`src/rtl/rv_ifu_pkg.sv`:
```
// Shared definitions for the instruction fetch unit and the decode stage that consumes it.
package rv_ifu_pkg;

  localparam logic [31:0] ResetPcDefault = 32'h8000_0000;
  localparam logic [31:0] EbreakInst     = 32'h0010_0073;
  localparam logic [6:0]  OpcSystem      = 7'b1110011;

  localparam logic [2:0] StReq  = 3'd0;
  localparam logic [2:0] StWait = 3'd1;
  localparam logic [2:0] StHold = 3'd2;
  localparam logic [2:0] StErr  = 3'd3;
  localparam logic [2:0] StHalt = 3'd4;

  function automatic logic is_ebreak(input logic [31:0] insn);
    return (insn[6:0] == OpcSystem) && (insn[31:7] == EbreakInst[31:7]);
  endfunction

endpackage

```
`src/rtl/rv_ifu_if.sv`:
```
// Fetch-side bus: instruction memory request/response plus the instruction stream to decode.
interface rv_ifu_if #(
  parameter int unsigned WIDTH = 32
) ();

  logic             imem_req_valid;
  logic             imem_req_ready;
  logic [WIDTH-1:0] imem_addr;
  logic             imem_rsp_valid;
  logic [WIDTH-1:0] imem_rsp_data;
  logic             imem_rsp_err;
  logic             inst_valid;
  logic             inst_ready;
  logic [WIDTH-1:0] inst;
  logic [WIDTH-1:0] inst_pc;

  modport master (
    output imem_req_valid, imem_addr, inst_valid, inst, inst_pc,
    input  imem_req_ready, imem_rsp_valid, imem_rsp_data, imem_rsp_err, inst_ready
  );

  modport slave (
    input  imem_req_valid, imem_addr, inst_valid, inst, inst_pc,
    output imem_req_ready, imem_rsp_valid, imem_rsp_data, imem_rsp_err, inst_ready
  );

endinterface

```
`src/rtl/rv_ifu_pc.sv`:
```
// Program counter with next-PC selection: redirect load beats sequential advance, else hold.
module rv_ifu_pc
  import rv_ifu_pkg::*;
#(
  parameter int unsigned     WIDTH    = 32,
  parameter logic [WIDTH-1:0] RESET_PC = WIDTH'(ResetPcDefault)
) (
  input  logic             clk,
  input  logic             rst,
  input  logic             load_i,
  input  logic [WIDTH-1:0] load_pc_i,
  input  logic             advance_i,
  output logic [WIDTH-1:0] pc_o
);

  logic [WIDTH-1:0] pc_d, pc_q;

  always_comb begin
    pc_d = pc_q;
    if (load_i) begin
      pc_d = load_pc_i;
    end else if (advance_i) begin
      pc_d = pc_q + WIDTH'(4);
    end
  end

  always_ff @(posedge clk or posedge rst) begin
    if (rst) begin
      pc_q <= RESET_PC;
    end else begin
      pc_q <= pc_d;
    end
  end

  assign pc_o = pc_q;

endmodule

```
`src/rtl/rv_ifu.sv`:
```
// Single-outstanding instruction fetch unit feeding decode over valid/ready.
// Optional RV_IFU_EBREAK_HALT_EN: stop fetching after an ebreak is handed to decode.
module rv_ifu
  import rv_ifu_pkg::*;
#(
  parameter int unsigned      WIDTH    = 32,
  parameter logic [WIDTH-1:0] RESET_PC = WIDTH'(ResetPcDefault)
) (
  input  logic             clk,
  input  logic             rst,
  rv_ifu_if.master         bus_io,
  input  logic             redirect_valid_i,
  input  logic [WIDTH-1:0] redirect_pc_i,
  output logic             fetch_err_o,
  output logic             halt_o
);

  logic [2:0]       state_d, state_q;
  logic             drop_d, drop_q;
  logic             fetch_err_d, fetch_err_q;
  logic [WIDTH-1:0] inst_d, inst_q;
  logic [WIDTH-1:0] inst_pc_d, inst_pc_q;
  logic [WIDTH-1:0] pc;
  logic             req_fire, rsp_seen, xfer, pending, misaligned;
`ifdef RV_IFU_EBREAK_HALT_EN
  logic             halt_d, halt_q;
`endif

  assign req_fire   = (state_q == StReq) && bus_io.imem_req_ready;
  assign rsp_seen   = bus_io.imem_rsp_valid && ((state_q == StWait) || drop_q);
  assign xfer       = (state_q == StHold) && bus_io.inst_ready;
  assign misaligned = redirect_pc_i[1:0] != 2'b00;
  // A request is still owed a response after this edge unless it lands right now.
  assign pending    = req_fire || (((state_q == StWait) || drop_q) && !rsp_seen);

  rv_ifu_pc #(
    .WIDTH    (WIDTH),
    .RESET_PC (RESET_PC)
  ) u_pc (
    .clk       (clk),
    .rst       (rst),
    .load_i    (redirect_valid_i),
    .load_pc_i (redirect_pc_i),
    .advance_i (xfer),
    .pc_o      (pc)
  );

  always_comb begin
    state_d     = state_q;
    drop_d      = drop_q;
    fetch_err_d = fetch_err_q;
    inst_d      = inst_q;
    inst_pc_d   = inst_pc_q;
`ifdef RV_IFU_EBREAK_HALT_EN
    halt_d      = halt_q;
`endif
    if (redirect_valid_i) begin
      drop_d      = pending;
      fetch_err_d = misaligned;
`ifdef RV_IFU_EBREAK_HALT_EN
      halt_d      = 1'b0;
`endif
      if (misaligned) begin
        state_d = StErr;
      end else if (pending) begin
        state_d = StWait;
      end else begin
        state_d = StReq;
      end
    end else begin
      case (state_q)
        StReq: begin
          if (req_fire) state_d = StWait;
        end
        StWait: begin
          if (rsp_seen) begin
            if (drop_q) begin
              drop_d  = 1'b0;
              state_d = StReq;
            end else if (bus_io.imem_rsp_err) begin
              fetch_err_d = 1'b1;
              state_d     = StErr;
            end else begin
              inst_d    = bus_io.imem_rsp_data;
              inst_pc_d = pc;
              state_d   = StHold;
            end
          end
        end
        StHold: begin
          if (xfer) begin
            state_d = StReq;
`ifdef RV_IFU_EBREAK_HALT_EN
            if (is_ebreak(inst_q[31:0])) begin
              state_d = StHalt;
              halt_d  = 1'b1;
            end
`endif
          end
        end
        StErr: begin
          // Soak up a response orphaned by a misaligned redirect.
          if (rsp_seen) drop_d = 1'b0;
        end
`ifdef RV_IFU_EBREAK_HALT_EN
        StHalt: state_d = StHalt;
`endif
        default: state_d = StReq;
      endcase
    end
  end

  always_ff @(posedge clk or posedge rst) begin
    if (rst) begin
      state_q     <= StReq;
      drop_q      <= 1'b0;
      fetch_err_q <= 1'b0;
      inst_q      <= '0;
      inst_pc_q   <= '0;
    end else begin
      state_q     <= state_d;
      drop_q      <= drop_d;
      fetch_err_q <= fetch_err_d;
      inst_q      <= inst_d;
      inst_pc_q   <= inst_pc_d;
    end
  end

`ifdef RV_IFU_EBREAK_HALT_EN
  always_ff @(posedge clk or posedge rst) begin
    if (rst) begin
      halt_q <= 1'b0;
    end else begin
      halt_q <= halt_d;
    end
  end
  assign halt_o = halt_q;
`else
  assign halt_o = 1'b0;
`endif

  assign bus_io.imem_req_valid = (state_q == StReq);
  assign bus_io.imem_addr      = pc;
  assign bus_io.inst_valid     = (state_q == StHold);
  assign bus_io.inst           = inst_q;
  assign bus_io.inst_pc        = inst_pc_q;
  assign fetch_err_o           = fetch_err_q;

endmodule

```
`src/flat_wrapper.sv`:
```
// flat-port wrapper written by rule: the top's interface ports become plain ports
module rv_ifu_flat import rv_ifu_pkg::*;
#(
  parameter int unsigned      WIDTH    = 32,
  parameter logic [WIDTH-1:0] RESET_PC = WIDTH'(ResetPcDefault)
)
  (clk, rst, redirect_valid_i, redirect_pc_i, fetch_err_o, halt_o, bus_io_imem_req_valid, bus_io_imem_addr, bus_io_inst_valid, bus_io_inst, bus_io_inst_pc, bus_io_imem_req_ready, bus_io_imem_rsp_valid, bus_io_imem_rsp_data, bus_io_imem_rsp_err, bus_io_inst_ready);
  rv_ifu_if #(.WIDTH(WIDTH)) bus_io_i ();
  input  logic clk;
  input  logic rst;
  input  logic redirect_valid_i;
  input  logic [WIDTH-1:0] redirect_pc_i;
  output logic fetch_err_o;
  output logic halt_o;
  output wire logic [$bits(bus_io_i.imem_req_valid)-1:0] bus_io_imem_req_valid;
  output wire logic [$bits(bus_io_i.imem_addr)-1:0] bus_io_imem_addr;
  output wire logic [$bits(bus_io_i.inst_valid)-1:0] bus_io_inst_valid;
  output wire logic [$bits(bus_io_i.inst)-1:0] bus_io_inst;
  output wire logic [$bits(bus_io_i.inst_pc)-1:0] bus_io_inst_pc;
  input wire logic [$bits(bus_io_i.imem_req_ready)-1:0] bus_io_imem_req_ready;
  input wire logic [$bits(bus_io_i.imem_rsp_valid)-1:0] bus_io_imem_rsp_valid;
  input wire logic [$bits(bus_io_i.imem_rsp_data)-1:0] bus_io_imem_rsp_data;
  input wire logic [$bits(bus_io_i.imem_rsp_err)-1:0] bus_io_imem_rsp_err;
  input wire logic [$bits(bus_io_i.inst_ready)-1:0] bus_io_inst_ready;
  assign bus_io_imem_req_valid = bus_io_i.imem_req_valid;
  assign bus_io_imem_addr = bus_io_i.imem_addr;
  assign bus_io_inst_valid = bus_io_i.inst_valid;
  assign bus_io_inst = bus_io_i.inst;
  assign bus_io_inst_pc = bus_io_i.inst_pc;
  assign bus_io_i.imem_req_ready = bus_io_imem_req_ready;
  assign bus_io_i.imem_rsp_valid = bus_io_imem_rsp_valid;
  assign bus_io_i.imem_rsp_data = bus_io_imem_rsp_data;
  assign bus_io_i.imem_rsp_err = bus_io_imem_rsp_err;
  assign bus_io_i.inst_ready = bus_io_inst_ready;
  rv_ifu #(.WIDTH(WIDTH), .RESET_PC(RESET_PC)) u_core (.clk(clk), .rst(rst), .bus_io(bus_io_i), .redirect_valid_i(redirect_valid_i), .redirect_pc_i(redirect_pc_i), .fetch_err_o(fetch_err_o), .halt_o(halt_o));
endmodule
```
`config.mk`:
```
export PLATFORM = asap7
export DESIGN_NAME = rv_ifu_flat
export DESIGN_NICKNAME = d
export VERILOG_FILES = /design/src/rtl/rv_ifu_pkg.sv /design/src/rtl/rv_ifu_if.sv /design/src/rtl/rv_ifu_pc.sv /design/src/rtl/rv_ifu.sv /design/src/flat_wrapper.sv
export SDC_FILE = /design/constraint.sdc
export NUM_CORES = 1
export LEC_CHECK = 0
export BUFFER_PORTS_ARGS = -buffer_cell BUFx3_ASAP7_75t_R
export CELL_PAD_IN_SITES_DETAIL_PLACEMENT = 0
export CELL_PAD_IN_SITES_GLOBAL_PLACEMENT = 1
export CORE_MARGIN = 1
export CORE_UTILIZATION = 38
export CORNER = WC
export CTS_CLUSTER_DIAMETER = 8
export CTS_CLUSTER_SIZE = 25
export DETAILED_ROUTE_END_ITERATION = 6
export HOLD_SLACK_MARGIN = 6.0
export PLACE_DENSITY_LB_ADDON = 0.1
export SYNTH_ARGS = -nofsm -noshare
export SYNTH_HDL_FRONTEND = slang
export SYNTH_SLANG_ARGS = --single-unit
```
`constraint.sdc`:
```
# times in ps, capacitances in fF
create_clock -name clk -period 650 [get_ports clk]
set_clock_uncertainty 5 [all_clocks]
set_input_delay 65 -clock clk [delete_from_list [all_inputs] [get_ports clk]]
set_output_delay 65 -clock clk [all_outputs]
set_load 1 [all_outputs]
```
==> results of run 1 <==
-- worst max path at each step --
| stage | from | endpoint | slack [ps] | cells after the start |
|---|---|---|---|---|
| after floorplan | u_core.u_pc.pc_o[2] | u_core.u_pc.pc_o[17] | 193 | 6 |
| after global placement | u_core.state_q[1] | u_core.bus_io.inst[27] | 147 | 6 |
| after detailed placement | u_core.state_q[1] | u_core.bus_io.inst_pc[0] | 135 | 6 |
| after CTS | u_core.state_q[1] | u_core.bus_io.inst_pc[0] | 125 | 6 |
| after global routing | u_core.state_q[1] | u_core.bus_io.inst[27] | 99 | 6 |
| final | u_core.state_q[1] | u_core.bus_io.inst[27] | 95 | 6 |
-- metal layers --
layer	up-vias	global-route usage (%)	part of all wire [%]
M7	-	0	0
M6	0	0	0
M5	0	3.02	4.4
M4	94	2.34	7.8
M3	325	16.1	48
M2	3148	19.5	40
M1	2249	-	-
-- registers in the layout, summed over array words and instances (netlist names) --
signal                 count
u_core.bus_io.inst        32
u_core.bus_io.inst_pc     32
u_core.drop_q              1
u_core.fetch_err_o         1
u_core.state_q             2
u_core.u_pc.pc_o          32
-- metrics by stage --
step           hold WS (ps)  setup WS [ps]  utilization (%)  power (uW)  instances
2_1_floorplan          69.9            193                -         398        638
3_3_place_gp           93.2            147             48.9         492        891
3_5_place_dp           93.4            135             48.9         495        891
4_1_cts                6.14            125             51.7         578        960
5_1_grt                6.17           99.0             52.3         599        977
6_report               14.7           95.0             52.3         575        977
-- final cells by class --
cell class / count / area [sq um]
Timing Repair Buffer: 246 / 20.5
Sequential cell: 100 / 37.9
Inverter: 107 / 4.75
Tap cell: 104 / 3.03
Clock buffer: 13 / 1.44
Tie cell: 101 / 4.42
Clock inverter: 3 / 0.233
Multi-Input combinational cell: 303 / 31.2
Fill cell: 1102 / 94.4
-- report_power, final --
part / leakage (uW) / total, uW / switching (uW) / internal [uW]
clock: 0.0278 / 79.1 / 46.4 / 32.6
sequential: 0.259 / 248 / 39.1 / 209
combinational: 0.704 / 247 / 94.0 / 153
-- layout by cell type (no fill, tap or decap), drive strengths merged --
| master | count |
|---|---|
| AO31 | 5 |
| DFFASRHQN | 100 |
| OR4 | 13 |
| AND3 | 4 |
| AND2 | 35 |
| OAI22 | 1 |
| OR5 | 7 |
| TIELO | 1 |
| OR3 | 12 |
| NAND2 | 64 |
| OR2 | 8 |
| OA211 | 2 |
| AO22 | 1 |
| XNOR2 | 23 |
| AOI22 | 1 |
| NOR2 | 7 |
| AO21 | 39 |
| OA21 | 66 |
| TIEHI | 100 |
| INV | 110 |
| BUF | 259 |
| AO221 | 1 |
| AND4 | 6 |
| OAI21 | 2 |
| NOR3 | 1 |
| AND5 | 5 |
-- cell families (layout without fill, tap and decap cells) --
| logic type | after synthesis | after routing | share of synthesized area [%] |
|---|---|---|---|
| DFF | 100 | 100 | 49.9 |
| buffers and inverters | 134 | 369 | 8.98 |
| xor gates and xnor gates | 23 | 23 | 4.99 |
| and+or+nand+nor | 162 | 162 | 19.8 |
| AOI/OAI and AO/OA | 118 | 118 | 16.3 |
| other | 2 | 101 | 0.115 |
-- worst max-delay path: cells and delay by family, from the launching register on --
kind            cells  cell delay [ps]
flops               1              133
simple gates        3              186
compound gates      1               40
buf+inv             2              104
-- what timing repair did --
item	in CTS	in global routing
resized for setup	0	0
hold endpoints to repair	53	30
hold buffers	53	17
==> results.sh, run 1 <==
export IMPL_clock_fmax_mhz=1800
export IMPL_clk_path_buf_depth=2
export IMPL_rsz0062_at_grt="false"
export IMPL_wire_per_inst_microns=1.80
export IMPL_io_buffers=169
export IMPL_vias=5816
export IMPL_hold_viol_final=0
export IMPL_post_route_min_period_ps=555
export IMPL_final_area_sq_um=103
export IMPL_dr_wl_m3_microns=840
export IMPL_route_m4_wl_microns=138
export IMPL_yosys_top_cells_area="DFFASRHQNx1 50%, OA21x2 8.9%, NAND2x1 7.4%, INVx1 6.1%, AO21x1 4.4%"
export IMPL_yosysSeqAreaShare_pct=49.9
export IMPL_tns_ps=0
export IMPL_powerDensity_nw_per_um2=5550
export IMPL_cp_data_arrival_time_ps=618
export IMPL_synth_seq_cells=100
export IMPL_drc=0
export IMPL_layout_nets=939
export IMPL_overflow=0
export IMPL_reg2reg_slack_ps=95
export IMPL_p_leak_uw=0.991
export IMPL_dp_hpwl_microns=1280
export IMPL_postPlaceCellArea_sq_um=96.7
export IMPL_synth_top_area_share_pct=49.9
export IMPL_slew_headroom_pct=22.4
export IMPL_whs_path_depth=4
export IMPL_run_status="finished, final reports clean"
export IMPL_ff2ff_path_depth=6
export IMPL_rr_endpoint="u_core.bus_io.inst[27]"
export IMPL_peakVddDrop_mv=1.42
export IMPL_dr_pass1_iters=4
export IMPL_die_area_sq_um=261
export IMPL_crit_slowest_cell="DFFASRHQNx1"
export IMPL_rows=52
export IMPL_start_util_pct=38.4
export IMPL_synth_most_common_cell="INVx1"
export IMPL_clk_pin_slew_ps=44
export IMPL_worstMarginPinSlew_ps=248
export IMPL_hp_class="primary input to flop"
export IMPL_pin_count=171
export IMPL_cap_viol_max_count=0
export IMPL_vias_per_cell=5.95
export IMPL_critPathCaptureType="flop"
export IMPL_cp_start_kind="flop"
export IMPL_grt_max_degree=77
export IMPL_critical_path_required_ps=713
export IMPL_drive_above_1_share_pct=47.0
export IMPL_mappedNetlistArea_sq_um=76.0
export IMPL_grt_pass1_vias=5635
export IMPL_finalSetupViolCount=0
export IMPL_die_x_microns=16.1
export IMPL_yosys_area_top_type="DFFASRHQNx1"
export IMPL_core_area_sq_um=198
export IMPL_ant_nets=0
export IMPL_cts_root_buf="BUFx4"
export IMPL_place_congestion=0.549
export IMPL_fp_dieH_microns=16.1
export IMPL_synth_area_per_cell_sq_um=0.141
export IMPL_worst_path_max_fanout=76
export IMPL_area_growth_pct=36.1
export IMPL_cts_sinks=100
export IMPL_yosys_warnings=1
export IMPL_r2r_start="u_core.state_q[1]"
export IMPL_crit_path_max_incr_delay_ps=133
export IMPL_ys_flop_type="DFFASRHQNx1"
export IMPL_critical_path_class="flop to flop"
export IMPL_diodes=0
export IMPL_hp_start="bus_io_imem_req_ready"
export IMPL_synth_cell_types=33
export IMPL_h_tree_depth=3
export IMPL_min_to="u_core.state_q[0]"
export IMPL_yosys_top_cells_count="106 x INVx1, 100 x DFFASRHQNx1, 66 x OA21x2, 64 x NAND2x1, 38 x AO21x1"
export IMPL_drt_iter0_markers=130
export IMPL_slew_violations=0
export IMPL_clock_latency_ps=96
export IMPL_cp_cell_sequence="INVx2 -> OR3x1 -> OR4x1 -> BUFx6f -> NAND2x1 -> OA21x2"
export IMPL_cts_tree="built"
export IMPL_finalCritPeriodShare_pct=85.4
export IMPL_syn_inst=539
export IMPL_wl_m2_microns=705
export IMPL_grt_pass1_wl_microns=2830
export IMPL_ys_async_sr_fraction_pct=100
export IMPL_cts_setup_buffers=0
export IMPL_cts_inserted_buffers=9
export IMPL_wl_microns=1760
export IMPL_track_usage_pct=8.33
Power figures use the tool's default switching activity.
==> run 2: changes to the inputs <==
--- a/config.mk
+++ b/config.mk
@@ -16,6 +16,10 @@
 export DETAILED_ROUTE_END_ITERATION = 6
 export HOLD_SLACK_MARGIN = 6.0
 export PLACE_DENSITY_LB_ADDON = 0.1
+export SETUP_SLACK_MARGIN = 40.0
+export SLEW_MARGIN = 20
 export SYNTH_ARGS = -nofsm -noshare
 export SYNTH_HDL_FRONTEND = slang
+export SYNTH_HIERARCHICAL = 1
+export SYNTH_MINIMUM_KEEP_SIZE = 0
 export SYNTH_SLANG_ARGS = --single-unit
==> results.sh, run 2 <==
export IMPL_cts_sinks=100
export IMPL_clockPowerShare_pct=13.1
export IMPL_vias_per_cell=5.86
export IMPL_cts_tree="built"
export IMPL_finalCritPeriodShare_pct=84.8
export IMPL_layout_nets=945
export IMPL_critPathCaptureType="flop"
export IMPL_cts_inserted_buffers=9
export IMPL_cap_viol_max_count=0
export IMPL_finalSetupViolCount=0
export IMPL_synth_top_area_share_pct=50.7
export IMPL_yosysSeqAreaShare_pct=50.7
export IMPL_die_area_sq_um=257
export IMPL_synth_cell_types=33
export IMPL_pre_cts_ws_ps=101
export IMPL_core_area_sq_um=193
export IMPL_vias=5751
export IMPL_cts_root_buf="BUFx4"
export IMPL_hp_start="redirect_pc_i[30]"
export IMPL_drive_above_1_share_pct=47.3
export IMPL_ff2ff_path_depth=6
export IMPL_die_x_microns=16.0
export IMPL_diodes=0
export IMPL_min_to="u_core/u_pc/pc_o[30]"
export IMPL_area_growth_pct=38.3
export IMPL_clock_latency_ps=99
export IMPL_clk_path_buf_depth=2
export IMPL_synth_most_common_cell="INVx1"
export IMPL_p_seq_share_pct=43.7
export IMPL_fp_dieH_microns=16.0
export IMPL_combPwrFrac_pct=43.2
export IMPL_grt_pass1_vias=5359
export IMPL_slew_headroom_pct=21.8
export IMPL_rsz0062_at_grt="false"
export IMPL_grt_max_degree=79
export IMPL_whs_ps=12.6
export IMPL_whs_path_depth=4
export IMPL_postPlaceCellArea_sq_um=94.8
export IMPL_synth_area_per_cell_sq_um=0.142
export IMPL_cts_resized=0
export IMPL_yosys_top_cells_count="107 x INVx1, 100 x DFFASRHQNx1, 71 x OA21x2, 67 x NAND2x1, 35 x AO21x1"
export IMPL_worstMarginPinSlew_ps=250
export IMPL_hp_class="primary input to flop"
export IMPL_ys_flop_type="DFFASRHQNx1"
export IMPL_critical_path_required_ps=716
export IMPL_rows=51
export IMPL_reg2reg_slack_ps=99
export IMPL_overflow=0
export IMPL_synth_seq_cells=100
export IMPL_dp_hpwl_microns=1230
export IMPL_slew_violations=0
export IMPL_wire_per_inst_microns=1.75
export IMPL_hold_viol_final=0
export IMPL_syn_inst=526
export IMPL_yosys_top_cells_area="DFFASRHQNx1 51%, OA21x2 9.7%, NAND2x1 7.8%, INVx1 6.3%, XNOR2x2 4.7%"
export IMPL_setup_slack_ps=99.0
export IMPL_track_usage_pct=8.02
export IMPL_final_area_sq_um=103
export IMPL_r2r_start="u_core/state_q[0]"
export IMPL_switchingPower_uw=182
export IMPL_start_util_pct=38.8
export IMPL_tns_ps=0
export IMPL_wl_microns=1720
export IMPL_ys_async_sr_fraction_pct=100
export IMPL_io_buffers=169
export IMPL_cp_data_arrival_time_ps=617
export IMPL_yosys_area_top_type="DFFASRHQNx1"
export IMPL_drc=0
export IMPL_final_cell_mix="169 x BUFx3, 104 x INVx1, 100 x DFFASRHQNx1, 100 x TIEHIx1, 91 x BUFx2"
export IMPL_p_int_uw=395
export IMPL_grt_pass1_wl_microns=2680
export IMPL_ant_nets=0
export IMPL_yosys_warnings=34
export IMPL_worst_path_max_fanout=11
export IMPL_peakVddDrop_mv=1.40
export IMPL_dr_pass1_iters=2
export IMPL_critical_path_class="flop to flop"
export IMPL_powerDensity_nw_per_um2=5590
export IMPL_p_leak_uw=0.992
export IMPL_mappedNetlistArea_sq_um=74.8
export IMPL_cp_start_kind="flop"
export IMPL_rr_endpoint="u_core/u_pc/pc_o[8]"
export IMPL_pin_count=171
export IMPL_swShare_pct=31.5
export IMPL_place_congestion=0.534
export IMPL_drt_iter0_markers=101
export IMPL_post_route_min_period_ps=551
export IMPL_clock_fmax_mhz=1810
export IMPL_clk_pin_slew_ps=48
export IMPL_h_tree_depth=3
export IMPL_layout_commonest_cell="BUFx3"
export IMPL_run_status="finished, final reports clean"
[run 2: changes by cell type after synthesis, sizes merged, moves of 4 or more]
cell  previous run  this run
AND2            35        29
AND4             6         0
AO31             5         0
OA21            66        71
OR2              8         3
OR3             12        17
AO21            39        35
[run 2: logic make-up after synthesis]
logic type      synth area share, %
buf+inv                        9.63
other cells                   0.175
simple gates                   18.5
flops                          50.7
compound gates                 16.3
xor+xnor                       4.72
[run 2: how the worst max path moves through the flow]
| stage | from | cells after the start | endpoint |
|---|---|---|---|
| finish | u_core/state_q[0] | 6 | u_core/u_pc/pc_o[8] |
| CTS | u_core/state_q[0] | 6 | u_core/u_pc/pc_o[8] |
| detailed placement | u_core/state_q[0] | 6 | u_core/u_pc/pc_o[25] |
| floorplan | u_core/state_q[1] | 9 | u_core/u_pc/pc_o[8] |
| global placement | u_core/state_q[0] | 6 | u_core/u_pc/pc_o[22] |
| global route | u_core/state_q[1] | 7 | u_core/u_pc/pc_o[25] |
[run 2: cell type report]
cell class                      count  area [sq um]
Fill cell                        1089          89.1
Sequential cell                   100          37.9
Multi-Input combinational cell    291          29.6
Timing Repair Buffer              264          22.1
Inverter                          107          4.74
Tie cell                          101          4.42
Tap cell                          102          2.97
Clock buffer                        9         0.919
Clock inverter                      7         0.816
[run 2: timing repair]
action,in CTS,in global routing
setup buffers,0,0
hold buffers,66,23
hold endpoints to repair,64,33
[run 2: worst max-delay path: stages (launching register included)]
cell and delay [ps]:
DFFASRHQNx1 126, AND3x1 78, INVx1 68, OR5x2 114, OR3x1 57, XNOR2x2 46
AO21x1 27
[run 2: power groups by stage]
stage               Sequential (uW)  Clock (uW)  Combinational [uW]
floorplan                       252           0                 148
global placement                256           0                 242
detailed placement              258           0                 243
CTS                             253        77.0                 250
global route                    257        81.4                 263
finish                          253        75.7                 250
[run 2: per-stage QoR]
| stage | total power (uW) | utilization [%] | std cells |
|---|---|---|---|
| 6_report | 578 | 53.7 | 981 |
| 5_1_grt | 601 | 53.7 | 981 |
| 4_1_cts | 580 | 52.6 | 956 |
| 3_5_place_dp | 501 | 49.2 | 874 |
| 3_3_place_gp | 498 | 49.2 | 874 |
| 2_1_floorplan | 401 | - | 624 |
[run 2: per-layer routing]
| metal | global-route usage, % | routed length, microns | up-vias |
|---|---|---|---|
| M7 | 0 | 0 | - |
| M6 | 0 | 0 | 0 |
| M5 | 3.30 | 87 | 0 |
| M4 | 2.43 | 115 | 95 |
| M3 | 14.9 | 799 | 304 |
| M2 | 19.0 | 718 | 3107 |
| M1 | - | - | 2245 |
==> run 3: changes to the inputs <==
==> constraint.sdc (replaced) <==
# times in ps, capacitances in fF
create_clock -name clk -period 470 [get_ports clk]
set_clock_uncertainty 5 [all_clocks]
set_input_delay 47 -clock clk [delete_from_list [all_inputs] [get_ports clk]]
set_output_delay 47 -clock clk [all_outputs]
set_load 1 [all_outputs]
==> results.sh, run 3 (synthesized netlist as in run 2, its figures left out) <==
export IMPL_hp_class="primary input to flop"
export IMPL_r2r_start="u_core/u_pc/pc_o[9]"
export IMPL_cp_start_kind="flop"
export IMPL_ff2ff_path_depth=5
export IMPL_p_leak_uw=1.11
export IMPL_rr_endpoint="u_core/u_pc/pc_o[22]"
export IMPL_cap_viol_max_count=0
export IMPL_powerDensity_nw_per_um2=7590
export IMPL_rsz0062_at_grt="true"
export IMPL_die_x_microns=16.0
export IMPL_crit_slowest_cell="OR5x2"
export IMPL_grt_pass1_vias=5854
export IMPL_grt_pass1_wl_microns=2880
export IMPL_rows=51
export IMPL_overflow=0
export IMPL_wl_microns=1790
export IMPL_worstMarginPinSlew_ps=186
export IMPL_cp_data_arrival_time_ps=506
export IMPL_whs_ps=15.2
export IMPL_fp_dieH_microns=16.0
export IMPL_vias_per_cell=5.80
export IMPL_ant_nets=0
export IMPL_clock_latency_ps=97
export IMPL_crit_path_max_incr_delay_ps=105
export IMPL_run_status="finished, final reports clean"
export IMPL_finalSetupViolCount=0
export IMPL_worst_path_max_fanout=7
export IMPL_n_fill_cell=1132
export IMPL_area_growth_pct=46.6
export IMPL_tns_ps=0
export IMPL_cts_tree="built"
export IMPL_finalCritPeriodShare_pct=93.7
export IMPL_die_area_sq_um=257
export IMPL_critical_path_class="flop to flop"
export IMPL_diodes=0
export IMPL_vias=6110
export IMPL_cts_inserted_buffers=9
export IMPL_layout_nets=1017
export IMPL_start_util_pct=38.8
export IMPL_crit_start="u_core/u_pc/pc_o[9]"
export IMPL_wire_per_inst_microns=1.70
export IMPL_h_tree_depth=3
export IMPL_track_usage_pct=8.55
export IMPL_cts_root_buf="BUFx4"
export IMPL_dp_hpwl_microns=1300
export IMPL_hp_start="redirect_pc_i[18]"
export IMPL_grt_max_degree=37
export IMPL_reg2reg_slack_ps=29
export IMPL_peakVddDrop_mv=1.79
export IMPL_cts_sinks=100
export IMPL_layout_commonest_cell="BUFx3"
export IMPL_drc=0
export IMPL_clk_pin_slew_ps=45
export IMPL_clock_fmax_mhz=2270
export IMPL_slew_violations=0
export IMPL_min_to="u_core/u_pc/pc_o[18]"
export IMPL_whs_path_depth=4
export IMPL_io_buffers=169
export IMPL_post_route_min_period_ps=441
export IMPL_final_cell_mix="177 x BUFx3, 150 x BUFx2, 102 x INVx1, 100 x DFFASRHQNx1, 100 x TIEHIx1"
export IMPL_pin_count=171
export IMPL_drt_iter0_markers=57
export IMPL_cp_cell_sequence="OR5x2 -> OR2x6 -> OR5x1 -> XNOR2x2 -> AO21x1"
export IMPL_slew_headroom_pct=41.8
export IMPL_critical_path_required_ps=535
export IMPL_place_congestion=0.583
export IMPL_dr_pass1_iters=3
export IMPL_critPathCaptureType="flop"
export IMPL_drive_above_1_share_pct=51.7
export IMPL_clk_path_buf_depth=2
export IMPL_hold_viol_final=0
export IMPL_core_area_sq_um=193
==> run 3: worst max-delay path, delay by kind of cell, from the launching register on <==
family          cells  cell delay, ps
flops               1             100
simple gates        3             235
compound gates      1              26
xor+xnor            1              46
==> run 3: worst max-delay path by stage <==
stage	end	slack, ps
floorplan	u_core/u_pc/pc_o[8]	-15
global placement	u_core/u_pc/pc_o[25]	17
detailed placement	u_core/u_pc/pc_o[25]	12
CTS	u_core/u_pc/pc_o[25]	31
global route	u_core/u_pc/pc_o[25]	22
finish	u_core/u_pc/pc_o[22]	29
==> run 3: layout make-up <==
cell class                 count  area, sq um  share of cell area [%]
clock buffer                  13         1.68                    1.53
clock inverter                 3        0.306                   0.279
inverter                     107         4.83                    4.40
multi-input combinational    292         29.8                    27.1
sequential                   100         37.9                    34.6
tap                          102         2.97                    2.71
tie                          101         4.42                    4.03
timing repair buffer         335         27.8                    25.3
==> run 3: layer usage <==
metal  vias up  wire length [microns]  global-route usage, %
M7           -                      0                      0
M6           0                      0                      0
M5           0                     88                   3.06
M4          97                    130                   2.51
M3         337                    856                   16.9
M2        3286                    715                   19.4
M1        2390                      -                      -
==> run 3: repair_timing <==
item                       CTS  global route
hold endpoints to repair   112             1
cloned                       1             1
setup buffers               15             4
gates resized for setup      9             7
setup endpoints to repair   62            39
pin swaps                   15             6
hold buffers               114             1
==> run 3: report_power, final <==
| group | total [uW] | switching (uW) | leakage, uW | internal [uW] |
|---|---|---|---|---|
| logic | 362 | 134 | 0.813 | 227 |
| clock network | 123 | 67.9 | 0.0352 | 55.5 |
| registers | 347 | 50.8 | 0.262 | 296 |
==> run 3: through the flow <==
step / total power (uW) / setup WS (ps) / instance area [sq um] / util, % / std cells
floorplan: 555 / -15.3 / 79.3 / - / 624
finish: 832 / 29.5 / 110 / 56.9 / 1053
global route: 866 / 22.0 / 110 / 56.9 / 1053
detailed placement: 699 / 12.1 / 97.3 / 50.5 / 901
CTS: 838 / 31.5 / 109 / 56.6 / 1047
global placement: 696 / 16.8 / 97.3 / 50.5 / 901
